==> src/rtl/pa_noc_pkg.sv <==
// Shared NoC router definitions: packet width, port indices and
// arbiter state encoding.
package pa_noc;

    localparam int PACKET_WIDTH     = 32;
    localparam int NUM_ROUTER_PORTS = 5;

    localparam int PORT_NI    = 4;
    localparam int PORT_NORTH = 3;
    localparam int PORT_SOUTH = 2;
    localparam int PORT_EAST  = 1;
    localparam int PORT_WEST  = 0;

    typedef enum logic {
        ARB_EMPTY = 1'b0,
        ARB_HOLD  = 1'b1
    } arb_state_t;

endpackage

==> src/rtl/rr_priority_picker.sv <==
// Combinational round-robin picker: first request strictly after
// i_last_grant, wrapping, via a doubled request vector.
module rr_priority_picker #(
    parameter  int NUM_REQ = 5,
    localparam int IDX_W   = $clog2(NUM_REQ)
) (
    input  logic [NUM_REQ-1:0] i_req,
    input  logic [IDX_W-1:0]   i_last_grant,
    output logic [NUM_REQ-1:0] o_grant,
    output logic [IDX_W-1:0]   o_grant_idx,
    output logic               o_any_req
);

    logic [2*NUM_REQ-1:0] dbl_req;
    logic [2*NUM_REQ-1:0] mask;
    logic [2*NUM_REQ-1:0] masked;
    logic                 found;

    // Upper copy of the requests covers the wrap-around search.
    always_comb begin
        dbl_req = {i_req, i_req};
        for (int j = 0; j < 2*NUM_REQ; j++) begin
            mask[j] = (j > int'(i_last_grant));
        end
        masked = dbl_req & mask;
    end

    always_comb begin
        found       = 1'b0;
        o_grant_idx = '0;
        o_grant     = '0;
        for (int j = 0; j < 2*NUM_REQ; j++) begin
            if (masked[j] && !found) begin
                found = 1'b1;
                if (j >= NUM_REQ) begin
                    o_grant_idx = IDX_W'(j - NUM_REQ);
                end else begin
                    o_grant_idx = IDX_W'(j);
                end
            end
        end
        o_any_req = |i_req;
        if (found) begin
            o_grant[o_grant_idx] = 1'b1;
        end
    end

endmodule

==> src/rtl/rr_packet_arbiter.sv <==
// Round-robin arbiter popping one input FIFO per load into a holding
// register that is presented until the route stage accepts it.
module rr_packet_arbiter #(
    parameter  int NUM_REQ      = pa_noc::NUM_ROUTER_PORTS,
    localparam int PACKET_WIDTH = pa_noc::PACKET_WIDTH,
    localparam int IDX_W        = $clog2(NUM_REQ)
) (
    input  logic                    i_clk,
    input  logic                    i_rst,
    input  logic [NUM_REQ-1:0]      i_fifoHasPacket,
    input  logic [PACKET_WIDTH-1:0] i_fifoReadData [NUM_REQ],
    input  logic                    i_arbiterReady,
    output logic [NUM_REQ-1:0]      o_fifoReadEn,
    output logic [PACKET_WIDTH-1:0] o_packet,
    output logic                    o_packetIsValid,
    output logic [IDX_W-1:0]        o_grantIdx
);

    import pa_noc::arb_state_t;
    import pa_noc::ARB_EMPTY;
    import pa_noc::ARB_HOLD;

    arb_state_t              state_q, state_d;
    logic [PACKET_WIDTH-1:0] packet_q, packet_d;
    logic [IDX_W-1:0]        grant_idx_q, grant_idx_d;
    logic [IDX_W-1:0]        last_grant_q, last_grant_d;

    logic [NUM_REQ-1:0] pick_oh;
    logic [IDX_W-1:0]   pick_idx;
    logic               any_req;
    logic               load;

    rr_priority_picker #(
        .NUM_REQ (NUM_REQ)
    ) u_picker (
        .i_req        (i_fifoHasPacket),
        .i_last_grant (last_grant_q),
        .o_grant      (pick_oh),
        .o_grant_idx  (pick_idx),
        .o_any_req    (any_req)
    );

    // No pop during reset: the popped word would be lost.
    always_comb begin
        load = any_req && !i_rst
            && ((state_q == ARB_EMPTY) || i_arbiterReady);
        state_d      = state_q;
        packet_d     = packet_q;
        grant_idx_d  = grant_idx_q;
        last_grant_d = last_grant_q;
        if (load) begin
            state_d      = ARB_HOLD;
            packet_d     = i_fifoReadData[pick_idx];
            grant_idx_d  = pick_idx;
            last_grant_d = pick_idx;
        end else if (state_q == ARB_HOLD && i_arbiterReady) begin
            state_d  = ARB_EMPTY;
            packet_d = '0;
        end
    end

    always_ff @(posedge i_clk) begin
        if (i_rst) begin
            state_q      <= ARB_EMPTY;
            packet_q     <= '0;
            grant_idx_q  <= '0;
            last_grant_q <= IDX_W'(NUM_REQ - 1);
        end else begin
            state_q      <= state_d;
            packet_q     <= packet_d;
            grant_idx_q  <= grant_idx_d;
            last_grant_q <= last_grant_d;
        end
    end

    assign o_fifoReadEn    = load ? pick_oh : '0;
    assign o_packet        = packet_q;
    assign o_packetIsValid = (state_q == ARB_HOLD);
    assign o_grantIdx      = grant_idx_q;

endmodule

==> config.mk <==
export PLATFORM = asap7
export DESIGN_NAME = rr_packet_arbiter
export DESIGN_NICKNAME = d
export VERILOG_FILES = /design/src/rtl/pa_noc_pkg.sv /design/src/rtl/rr_priority_picker.sv /design/src/rtl/rr_packet_arbiter.sv
export SDC_FILE = /design/constraint.sdc
export NUM_CORES = 1
export LEC_CHECK = 0
export ABC_AREA = 1
export BUFFER_PORTS_ARGS = -buffer_cell BUFx2_ASAP7_75t_R
export CORE_MARGIN = 1
export CORE_UTILIZATION = 40
export CORNER = WC
export DETAILED_ROUTE_END_ITERATION = 8
export PLACE_DENSITY = 0.7
export SLEW_MARGIN = 20
export SYNTH_ARGS = -nofsm -noshare
export SYNTH_HDL_FRONTEND = slang
export SYNTH_SLANG_ARGS = --single-unit
==> constraint.sdc <==
# times in ps, capacitances in fF
create_clock -name i_clk -period 610 [get_ports i_clk]
set_clock_uncertainty 15 [all_clocks]
set_input_delay 122 -clock i_clk [delete_from_list [all_inputs] [get_ports i_clk]]
set_output_delay 122 -clock i_clk [all_outputs]
set_load 3 [all_outputs]
After elaboration in Yosys (flattened, before gate mapping)
Cells that the tools add are included.

Register bits: 39. Bits of input ports: 168. Word-level logic and storage cells: 73.

$lt $le $gt $ge: 10. Muxes and demuxes: 30. Bitwise gates (word level): 3. Reductions and logical operators: 26.

Operators with widths (number): 32-bit two-way mux (4); 32-bit binary-select mux with 3-bit select (1); 3-bit two-way mux (8); 1-bit two-way mux (14); 1-bit logical AND (13); 3-bit > comparator (first input constant) (4); 10-bit AND (1); 1-bit zero test (10); 5-bit two-way mux (2); 2-bit by 3-bit > comparator with 1-bit output (first input constant) (2); 5-bit OR reduction (1); 4-bit greater-or-equal comparator (second input constant) (1); 3-bit by 4-bit less-than comparator with 1-bit output (second input constant) (1); 3-bit NOT with 4-bit output (1); 1-bit demux with 3-bit select (1); 3-bit by 1-bit greater-or-equal comparator with 1-bit output (second input constant) (1); 1-bit by 3-bit > comparator with 1-bit output (first input constant) (1); 2-bit nonzero test (1); 1-bit logical OR (1); 1-bit NOT (1).

Logic depth before layout (Yosys ltp)
Gate-level depths: netlist (run 1).

Depth after elaboration: 36. Depth in mapped cells: 15. Depth with buffers taken out: 12.

By module
From an unflattened synthesis (run 1), not the netlist that was laid out.

Cell total of the unflattened synthesis: 500. Area, all modules: 58.043 µm².

Modules (own cells, without submodules): rr_packet_arbiter (times used 1, cells an instance 455, area an instance 52.634 µm²); rr_priority_picker (times used 1, cells an instance 45, area an instance 5.409 µm²).

Worst setup path before layout (run 1)
OpenSTA, ideal clock, no wires.

Path type: register to output. Start point: register o_grantIdx[0] (netlist name). End point: output port o_fifoReadEn[0]. Arrival time: 472.2 ps. Data required time: 473.0 ps. Setup slack: 0.8 ps. Cell stages (with the launch flop): 10. Cell sequence: DFFHQNx1 > NOR2x1 > NOR2x2 > NOR3x2 > NAND3x2 > NOR2x2 > AOI21x1 > BUFx2 > OA211x2 > AND3x1.

RTL lines: end, declared (line rr_packet_arbiter.sv:13) `output logic [NUM_REQ-1:0] o_fifoReadEn,`.

==> results of run 1 <==
==> flip-flops by register name, indices dropped and copies added, names as in the netlist <==
signal           flops
o_packet            32
o_grantIdx           3
last_grant_q         1
o_packetIsValid      1
==> cell type report <==
cell class	count	area, um^2
sequential	37	10.8
tap	88	2.57
clock inverter	1	0.0729
fill	796	65.7
timing repair buffer	253	19.4
inverter	102	4.56
clock buffer	7	0.700
multi-input combinational	384	39.3
==> worst max-delay path, delay by kind of cell (launching register included) <==
kind            cells  cell delay (ps)
compound gates      2               86
buf+inv             5              160
flops               1              110
simple gates        3               77
==> power groups by stage <==
stage	Combinational, uW	Sequential, uW	Clock [uW]
after detailed placement	169	73.0	0
after floorplan	134	72.7	0
final	174	70.6	34.7
after global routing	183	70.9	37.2
after global placement	167	73.0	0
after CTS	172	70.7	35.4
==> worst max path at each step <==
stage | end | cells after the start | from
2_1_floorplan | o_fifoReadEn[0] | 9 | o_grantIdx[0]
3_3_place_gp | o_fifoReadEn[0] | 11 | i_fifoHasPacket[3]
3_5_place_dp | o_packet[16] | 13 | i_fifoHasPacket[3]
4_1_cts | o_fifoReadEn[0] | 11 | o_grantIdx[1]
5_1_grt | o_fifoReadEn[0] | 11 | o_grantIdx[1]
6_report | o_fifoReadEn[0] | 10 | o_grantIdx[0]
==> through the flow <==
| step | cell area (um^2) | utilization [%] |
|---|---|---|
| global placement | 74.8 | 52.3 |
| detailed placement | 74.8 | 52.3 |
| finish | 77.4 | 54.1 |
| floorplan | 58.3 | - |
| global route | 77.4 | 54.1 |
| CTS | 76.6 | 53.5 |
==> layout by cell type, fill, tap and decap left out, drive strengths merged, types with 3 or more instances in the layout <==
cell    Yosys  final
NAND3       3      3
AOI21     133    133
AND2       68     68
OR3        22     22
INV       102    103
BUF        39    260
NOR2       14     14
NAND2     114    114
OAI21      16     16
DFFHQN     37     37
AO21        4      4
==> kinds of logic after synthesis <==
logic type	after synthesis	synth area share, %
AO/OA/AOI/OAI	158	31.4
flip-flops	37	18.5
buffers and inverters	141	14.3
AND/OR/NAND/NOR	226	35.8
==> per-layer routing <==
| metal | vias up | wire [um] | track usage [%] |
|---|---|---|---|
| M7 | - | 0 | 0 |
| M6 | 0 | 0 | 0 |
| M5 | 0 | 110 | 4.31 |
| M4 | 117 | 187 | 3.78 |
| M3 | 349 | 696 | 18.2 |
| M2 | 2634 | 514 | 18.5 |
| M1 | 2176 | - | - |
==> repair_timing <==
item	CTS	global route
endpoints found under the setup margin	5	6
pin swaps	8	7
setup buffers	8	10
resized for setup	15	7
==> flow_summary.yaml, run 1 <==
status:
  outcome: "complete, but fails checks"
  violations: "negative setup slack"
run:
  cap_viol_max_count: 0
synth:
  synth_cell_types: 27
  synth_top_area_cell: "AOI21x1"
  synth_seq_cells: 37
  synth_fp_nets: 730
  yosysMostFrequentCell: "AOI21x1"
  synth_cells: 562
  synth_top_area_share_pct: 26.6
  yosys_warnings: 1
  syn_avg_cell_area_um2: 0.104
  yosys-top-cells-area: "AOI21x1 (27%), DFFHQNx1 (18%), NAND2x1 (17%)"
  ys_top_cells_by_count: "AOI21x1 (133), NAND2x1 (111), INVx1 (100), AND2x2 (68), DFFHQNx1 (37)"
  yosysSeqAreaShare_pct: 18.5
  async_reset_ff_share_pct: 0
  synthesis.area_um2: 58.3
  synth_ff_type: "DFFHQNx1"
route:
  routed_wl_mm: 1.51
  avgRoutedWirePerCell_um: 1.73
  postRouteAntennaNets: 0
  drcViolationCount: 0
  drtIter0Drc: 54
  drt-vias-per-instance: 6.05
  dr.pass1.iters: 2
  via_count: 5276
placed_design:
  dp_cells: 846
  io_buffers: 208
  hpwl_mm: 1.23
  gp_congestion: 0.598
  pre_cts_ws_ps: 6.20
final_layout:
  drive_above_1_share_pct: 44.6
  instances_no_fill: 872
  areaGrowthSynthToFinish_pct: 32.6
  nets: 951
  n_antenna_cell: 0
sta:
  fmax_mhz: 1540
  setup_tns_ps: -182
  whs_ps: 57.9
  rsz0062_at_grt: "yes"
  max_slew.worst_pin.slew_ps: 230
  slew_headroom_pct: 28.0
  min_period_ps: 651
  finalCritPeriodShare_pct: 107
  setup_slack_ps: -41.3
  finalMaxSlewViolations: 0
  setup_viol: 5
  hold_violations: 0
min_path:
  whs_path_depth: 3
  min_path_type: "input pin to flip-flop"
  min_to: "o_packet[18]"
  hp-start: "i_fifoReadData[18]"
critical_path:
  r2r-start: "o_grantIdx[1]"
  start_kind: "flip-flop"
  required_ps: 473
  setup.worst_path.end_class: "output port"
  crit_path_cell_trace: "BUFx2 > INVx1 > AO21x1 > INVx1 > NOR2x2 > BUFx3 > NAND2x1 > OA211x2 > AND3x1 > BUFx3"
  crit_path_max_incr_delay_ps: 110
  r2r_cells: 13
  cp.arrival_ps: 514
  critPathMaxFanout: 4
  path_class: "flip-flop to output port"
  reg2reg_to: "o_packet[15]"
  rrSetupSlack_ps: 19
  cp_slowest_cell: "DFFHQNx1"
die:
  pin_count: 209
  core_um2: 143
  dieArea_um2: 198
  die_h_um: 14.1
  rows: 44
  chipWidth_um: 14.1
  start_util_pct: 40.8
clocking:
  cts_sinks: 37
  cts_tree: "built"
  insertion_delay_ps: 79
  root_buffer: "BUFx4"
  cts.path.max_buffers: 2
  postCtsHoldBufs: 0
  h-tree-depth: 2
  clk_pin_slew_worst_paths_ps: 36
  cts_buffers: 5
power:
  p_per_area_mw_per_mm2: 3620
  p_total_uw: 280
  p_leak_uw: 0.891
  pwr-share-seq_pct: 25.2
  p_sw_uw: 120
  p_comb_share_pct: 62.3
  clockPowerShare_pct: 12.4
  p_int_uw: 159
  swShare_pct: 42.8
  vdd_drop_max_v: 0.00123
global_routing:
  grt.total_usage_pct: 9.16
  grt_max_degree: 36
  grt_pass1_wl_mm: 2.34
  overflow: 0
  grt_pass1_vias: 5322
Note: power is estimated with default switching activity, not from simulation.
==> run 2: changes to the inputs <==
--- a/config.mk
+++ b/config.mk
@@ -12,6 +12,7 @@
 export CORNER = WC
 export DETAILED_ROUTE_END_ITERATION = 8
 export PLACE_DENSITY = 0.7
+export REMOVE_ABC_BUFFERS = 1
 export SLEW_MARGIN = 20
 export SYNTH_ARGS = -nofsm -noshare
 export SYNTH_HDL_FRONTEND = slang
==> constraint.sdc (replaced) <==
# times in ps, capacitances in fF
create_clock -name i_clk -period 760 [get_ports i_clk]
set_clock_uncertainty 15 [all_clocks]
set_input_delay 152 -clock i_clk [delete_from_list [all_inputs] [get_ports i_clk]]
set_output_delay 152 -clock i_clk [all_outputs]
set_load 3 [all_outputs]
==> run 2 against run 1 <==
- the flow now finishes without violations
- core utilization is 2.2 points lower
- critical path depth stayed put
- sequential share of layout area is 0.63 points higher
- flip-flop and latch count stayed put
- count of clock-buffer cells in the layout is 1 lower
- global-route usage is 0.15 points lower
- register-to-register slack better by 76 ps
- routed wire length is 4.2% lower
- highest routed layer unchanged
==> flow_summary.yaml, run 2 (synthesis gave the netlist of run 1 again) <==
global_routing:
  grt.total_usage_pct: 9.01
  grt_max_degree: 37
  grt_pass1_wl_mm: 2.31
  grt_pass1_vias: 5105
  overflow: 0
clocking:
  root_buffer: "BUFx4"
  cts_buffers: 5
  cts_tree: "built"
  clk_pin_slew_worst_paths_ps: 36
  h-tree-depth: 2
  cts_setup_buffers: 0
  post_cts_resized: 1
  cts.path.max_buffers: 2
  cts_sinks: 37
  postCtsHoldBufs: 0
  insertion_delay_ps: 80
power:
  p_leak_uw: 0.828
  vdd_drop_max_v: 0.000816
  p_total_uw: 218
  p_per_area_mw_per_mm2: 2940
sta:
  hold_violations: 0
  finalMaxSlewViolations: 0
  setup_slack_ps: 18.9
  rsz0062_at_grt: "no"
  setup_viol: 0
  slew_headroom_pct: 26.2
  finalCritPeriodShare_pct: 97.5
  min_period_ps: 741
  fmax_mhz: 1350
  max_slew.worst_pin.slew_ps: 236
critical_path:
  r2r_cells: 11
  required_ps: 593
  path_class: "flip-flop to output port"
  crit_buf_inv: 2
  r2r-start: "last_grant_q[2]"
  cp_slowest_cell: "DFFHQNx2"
  setup.worst_path.end_class: "output port"
  critPathMostFrequentCell: "NOR2x2"
  rrSetupSlack_ps: 95
  start_kind: "flip-flop"
  critPathMaxFanout: 8
  cp_num_cells: 10
  crit_path_max_incr_delay_ps: 136
  reg2reg_to: "o_packet[12]"
  critical-path-top-delay-family: "simple AND/OR/NAND/NOR gates"
  crit_path_cell_trace: "NAND2x2 > NOR2x2 > NOR3x2 > NAND3x2 > NOR2x2 > AOI22x1 > NOR2x2 > INVx1 > AND3x1 > BUFx2"
  cp.arrival_ps: 574
final_layout:
  drive_above_1_share_pct: 42.0
  instances_no_fill: 840
  areaGrowthSynthToFinish_pct: 27.2
  largest_reg_flops: 32
  fillers: 782
  final_common_cell: "BUFx2"
  final_cell_mix: "BUFx2 (216), AOI21x1 (133), NAND2x1 (111), INVx1 (100), AND2x2 (68)"
  multi_input_area_um2: 39.2
  n_antenna_cell: 0
  regArea_um2: 10.8
  nets: 919
run:
  cap_viol_max_count: 0
placed_design:
  dp_cells: 832
  io_buffers: 208
  hpwl_mm: 1.18
  gp_congestion: 0.600
  pre_cts_ws_ps: 65.8
route:
  drtIter0Drc: 34
  drt-vias-per-instance: 6.02
  dr.pass1.iters: 4
  routed_wl_mm: 1.45
  drcViolationCount: 0
  postRouteAntennaNets: 0
  avgRoutedWirePerCell_um: 1.72
  via_count: 5054
min_path:
  min_path_type: "input pin to flip-flop"
  hp-start: "i_fifoReadData[18]"
  min_to: "o_packet[18]"
  whs_path_depth: 3
die:
  pin_count: 209
  rows: 44
  core_um2: 143
  chipWidth_um: 14.1
  dieArea_um2: 198
  start_util_pct: 40.8
  die_h_um: 14.1
status:
  outcome: "finished clean"
## run 2: cell types whose count changed in the layout (fill, tap and decap cells not counted), moves of 3 or more
| cell | delta |
|---|---|
| INVx1 | +3 |
| INVx2 | -3 |
| BUFx3 | -8 |
| BUFx2 | -14 |
| BUFx6f | -8 |
## run 2: worst max-delay path by stage
stage	start	to	slack, ps
after CTS	o_grantIdx[1]	o_fifoReadEn[0]	2
final	last_grant_q[2]	o_fifoReadEn[0]	19
after global placement	i_fifoHasPacket[3]	o_fifoReadEn[2]	76
after detailed placement	i_fifoHasPacket[3]	o_fifoReadEn[2]	66
after global routing	last_grant_q[2]	o_fifoReadEn[0]	1
after floorplan	last_grant_q[2]	o_fifoReadEn[0]	-236
## run 2: area by class of cell
class | instances | share of cell area, %
clock buffers | 6 | 0.962
well taps | 88 | 3.46
clock inverters | 2 | 0.196
repair buffers | 221 | 21.9
inverters | 102 | 6.09
multi-input cells | 384 | 52.8
flip-flops and latches | 37 | 14.6
## run 2: where the power goes
group,switching (uW),total (uW),internal (uW)
logic,75.3,130,54.0
clock network,15.6,30.1,14.5
registers,2.87,57.8,54.9
total,93.8,218,123
## run 2: tightest hold or removal path, cell delays in order
cell and delay [ps]:
BUFx2 24, AOI21x1 17, AOI21x1 13
## run 2: per-stage QoR
step	hold slack [ps]	instance area (um^2)	util, %	TNS [ps]
6_report	87.6	74.2	51.9	0
4_1_cts	85.8	74.2	51.9	0
2_1_floorplan	107	54.5	-	-4597
3_3_place_gp	89.2	73.4	51.3	0
3_5_place_dp	88.7	73.4	51.3	0
5_1_grt	82.8	74.2	51.9	0
## run 2: per-layer routing
metal / track usage, % / wire length [um]
M5: 3.17 / 89
M2: 18.5 / 505
M7: 0 / 0
M6: 0 / 0
M3: 17.9 / 663
M4: 4.35 / 189
==> run 3: changes to the inputs <==
--- a/config.mk
+++ b/config.mk
@@ -6,12 +6,12 @@
 export NUM_CORES = 1
 export LEC_CHECK = 0
 export ABC_AREA = 1
-export BUFFER_PORTS_ARGS = -buffer_cell BUFx2_ASAP7_75t_R
 export CORE_MARGIN = 1
 export CORE_UTILIZATION = 40
 export CORNER = WC
+export CTS_CLUSTER_SIZE = 20
 export DETAILED_ROUTE_END_ITERATION = 8
-export PLACE_DENSITY = 0.7
+export DONT_BUFFER_PORTS = 1
 export REMOVE_ABC_BUFFERS = 1
 export SLEW_MARGIN = 20
 export SYNTH_ARGS = -nofsm -noshare
==> run 3 against run 2 <==
- core utilization down 11 points
- critical endpoint unchanged
- worst setup slack better by 9.7 ps
- routed wire length is 5.4% lower
- power is 11% lower
- die area unchanged
- first-iteration DRC count grew 50%
- hold slack worse by 41 ps
- critical path depth shrank 1
- via count decreased by 15%
==> flow_summary.yaml, run 3 (synthesis gave the netlist of run 1 again) <==
status:
  outcome: "finished clean"
clocking:
  cts_tree: "built"
  h-tree-depth: 2
  clk_pin_slew_worst_paths_ps: 35
  cts_setup_buffers: 0
  root_buffer: "BUFx4"
  insertion_delay_ps: 80
  cts.path.max_buffers: 2
  cts_sinks: 37
  cts_buffers: 5
final_layout:
  largest_reg_flops: 32
  fin_util_pct: 41.0
  n_antenna_cell: 0
  fillers: 773
  drive_above_1_share_pct: 19.1
  final_cell_mix: "AOI21x1 (133), NAND2x1 (111), INVx1 (100), AND2x2 (68), DFFHQNx1 (36)"
  final_common_cell: "AOI21x1"
  areaGrowthSynthToFinish_pct: 0.550
  nets: 707
critical_path:
  setup.worst_path.end_class: "output port"
  cp_slowest_cell: "DFFHQNx1"
  cp.arrival_ps: 564
  start_kind: "flip-flop"
  path_class: "flip-flop to output port"
  critPathMostFrequentCell: "NOR2x2"
  crit_path_max_incr_delay_ps: 133
  crit_path_cell_trace: "NOR2x1 > NOR2x2 > NOR3x2 > NAND3x2 > NOR2x2 > AOI22x1 > NOR2x2 > INVx1 > AND3x1"
  critPathMaxFanout: 6
  required_ps: 593
route:
  dr.pass1.iters: 3
  via_count: 4281
  routed_wl_mm: 1.37
  drtIter0Drc: 51
  postRouteAntennaNets: 0
  avgRoutedWirePerCell_um: 2.18
  drt-vias-per-instance: 6.82
  drcViolationCount: 0
global_routing:
  grt_pass1_vias: 4270
  grt.total_usage_pct: 8.46
  grt_max_degree: 65
  overflow: 0
  grt_pass1_wl_mm: 2.12
sta:
  min_period_ps: 731
  fmax_mhz: 1370
  finalMaxSlewViolations: 0
  hold_violations: 0
  finalCritPeriodShare_pct: 96.2
  setup_viol: 0
  rsz0062_at_grt: "no"
  max_slew.worst_pin.slew_ps: 225
  slew_headroom_pct: 29.5
  whs_ps: 46.3
power:
  p_total_uw: 195
  swShare_pct: 44.5
  p_comb_share_pct: 56.4
  pwr-share-seq_pct: 29.7
  clockPowerShare_pct: 13.9
  p_leak_uw: 0.594
  p_per_area_mw_per_mm2: 3320
  p_int_uw: 107
  vdd_drop_max_v: 0.000676
  p_sw_uw: 86.7
die:
  dieArea_um2: 198
  rows: 44
  pin_count: 209
  die_h_um: 14.1
  start_util_pct: 40.8
  chipWidth_um: 14.1
  core_um2: 143
placed_design:
  io_buffers: 0
  gp_congestion: 0.586
  hpwl_mm: 1.09
min_path:
  min_path_type: "input pin to flip-flop"
run:
  cap_viol_max_count: 0
## run 3: worst paths after layout
kind | from | to | slack, ps | cells after the start
hold reg to reg | o_packet[30] | o_packet[30] | 113 | 3
setup reg to reg | o_grantIdx[1] | o_packet[22] | 102 | 11
hold / removal | i_rst | o_packet[13] | 46 | 1
setup / recovery | o_grantIdx[1] | o_fifoReadEn[0] | 29 | 9
## run 3: per-layer routing
layer	share of wire, %	GRT usage (%)	wire, um
M2	33	17.3	456
M3	43	15.9	586
M4	17	5.04	230
M5	6.9	3.34	95
M6	0	0	0
M7	0	0	0
## run 3: area by class of cell
cell class	count	area (um^2)	share of cell area [%]
sequential	37	10.8	18.4
timing repair buffer	9	0.846	1.44
inverter	102	4.52	7.70
clock buffer	8	0.729	1.24
tap	88	2.57	4.37
multi-input combinational	384	39.2	66.8
## run 3: power groups by stage
stage	Clock (uW)	Sequential [uW]	Combinational, uW
6_report	27.1	57.8	110
4_1_cts	28.4	57.7	110
2_1_floorplan	0	59.3	107
5_1_grt	29.9	58.0	116
3_3_place_gp	0	59.5	109
3_5_place_dp	0	59.6	110
## run 3: timing repair
| action | in CTS | in global routing |
|---|---|---|
| hold buffers | 0 | 0 |
| gates resized for setup | 0 | 1 |
| endpoints found under the setup margin | 0 | 2 |
## run 3: per-stage QoR
stage | TNS, ps | cell area, um^2 | setup slack, ps | std cells
3_5_place_dp | 0 | 57.9 | 97.8 | 620
6_report | 0 | 58.7 | 28.6 | 628
5_1_grt | 0 | 58.7 | 5.01 | 628
2_1_floorplan | -4597 | 54.5 | -236 | 523
3_3_place_gp | 0 | 57.9 | 110 | 620
4_1_cts | 0 | 58.7 | 5.76 | 628
## run 3: critical path: cells and delay by family, from the launching register on
family | cells | cell delay, ps
AO/OA/AOI/OAI | 1 | 40
buffers and inverters | 1 | 23
flip-flops | 1 | 133
AND/OR/NAND/NOR | 7 | 284
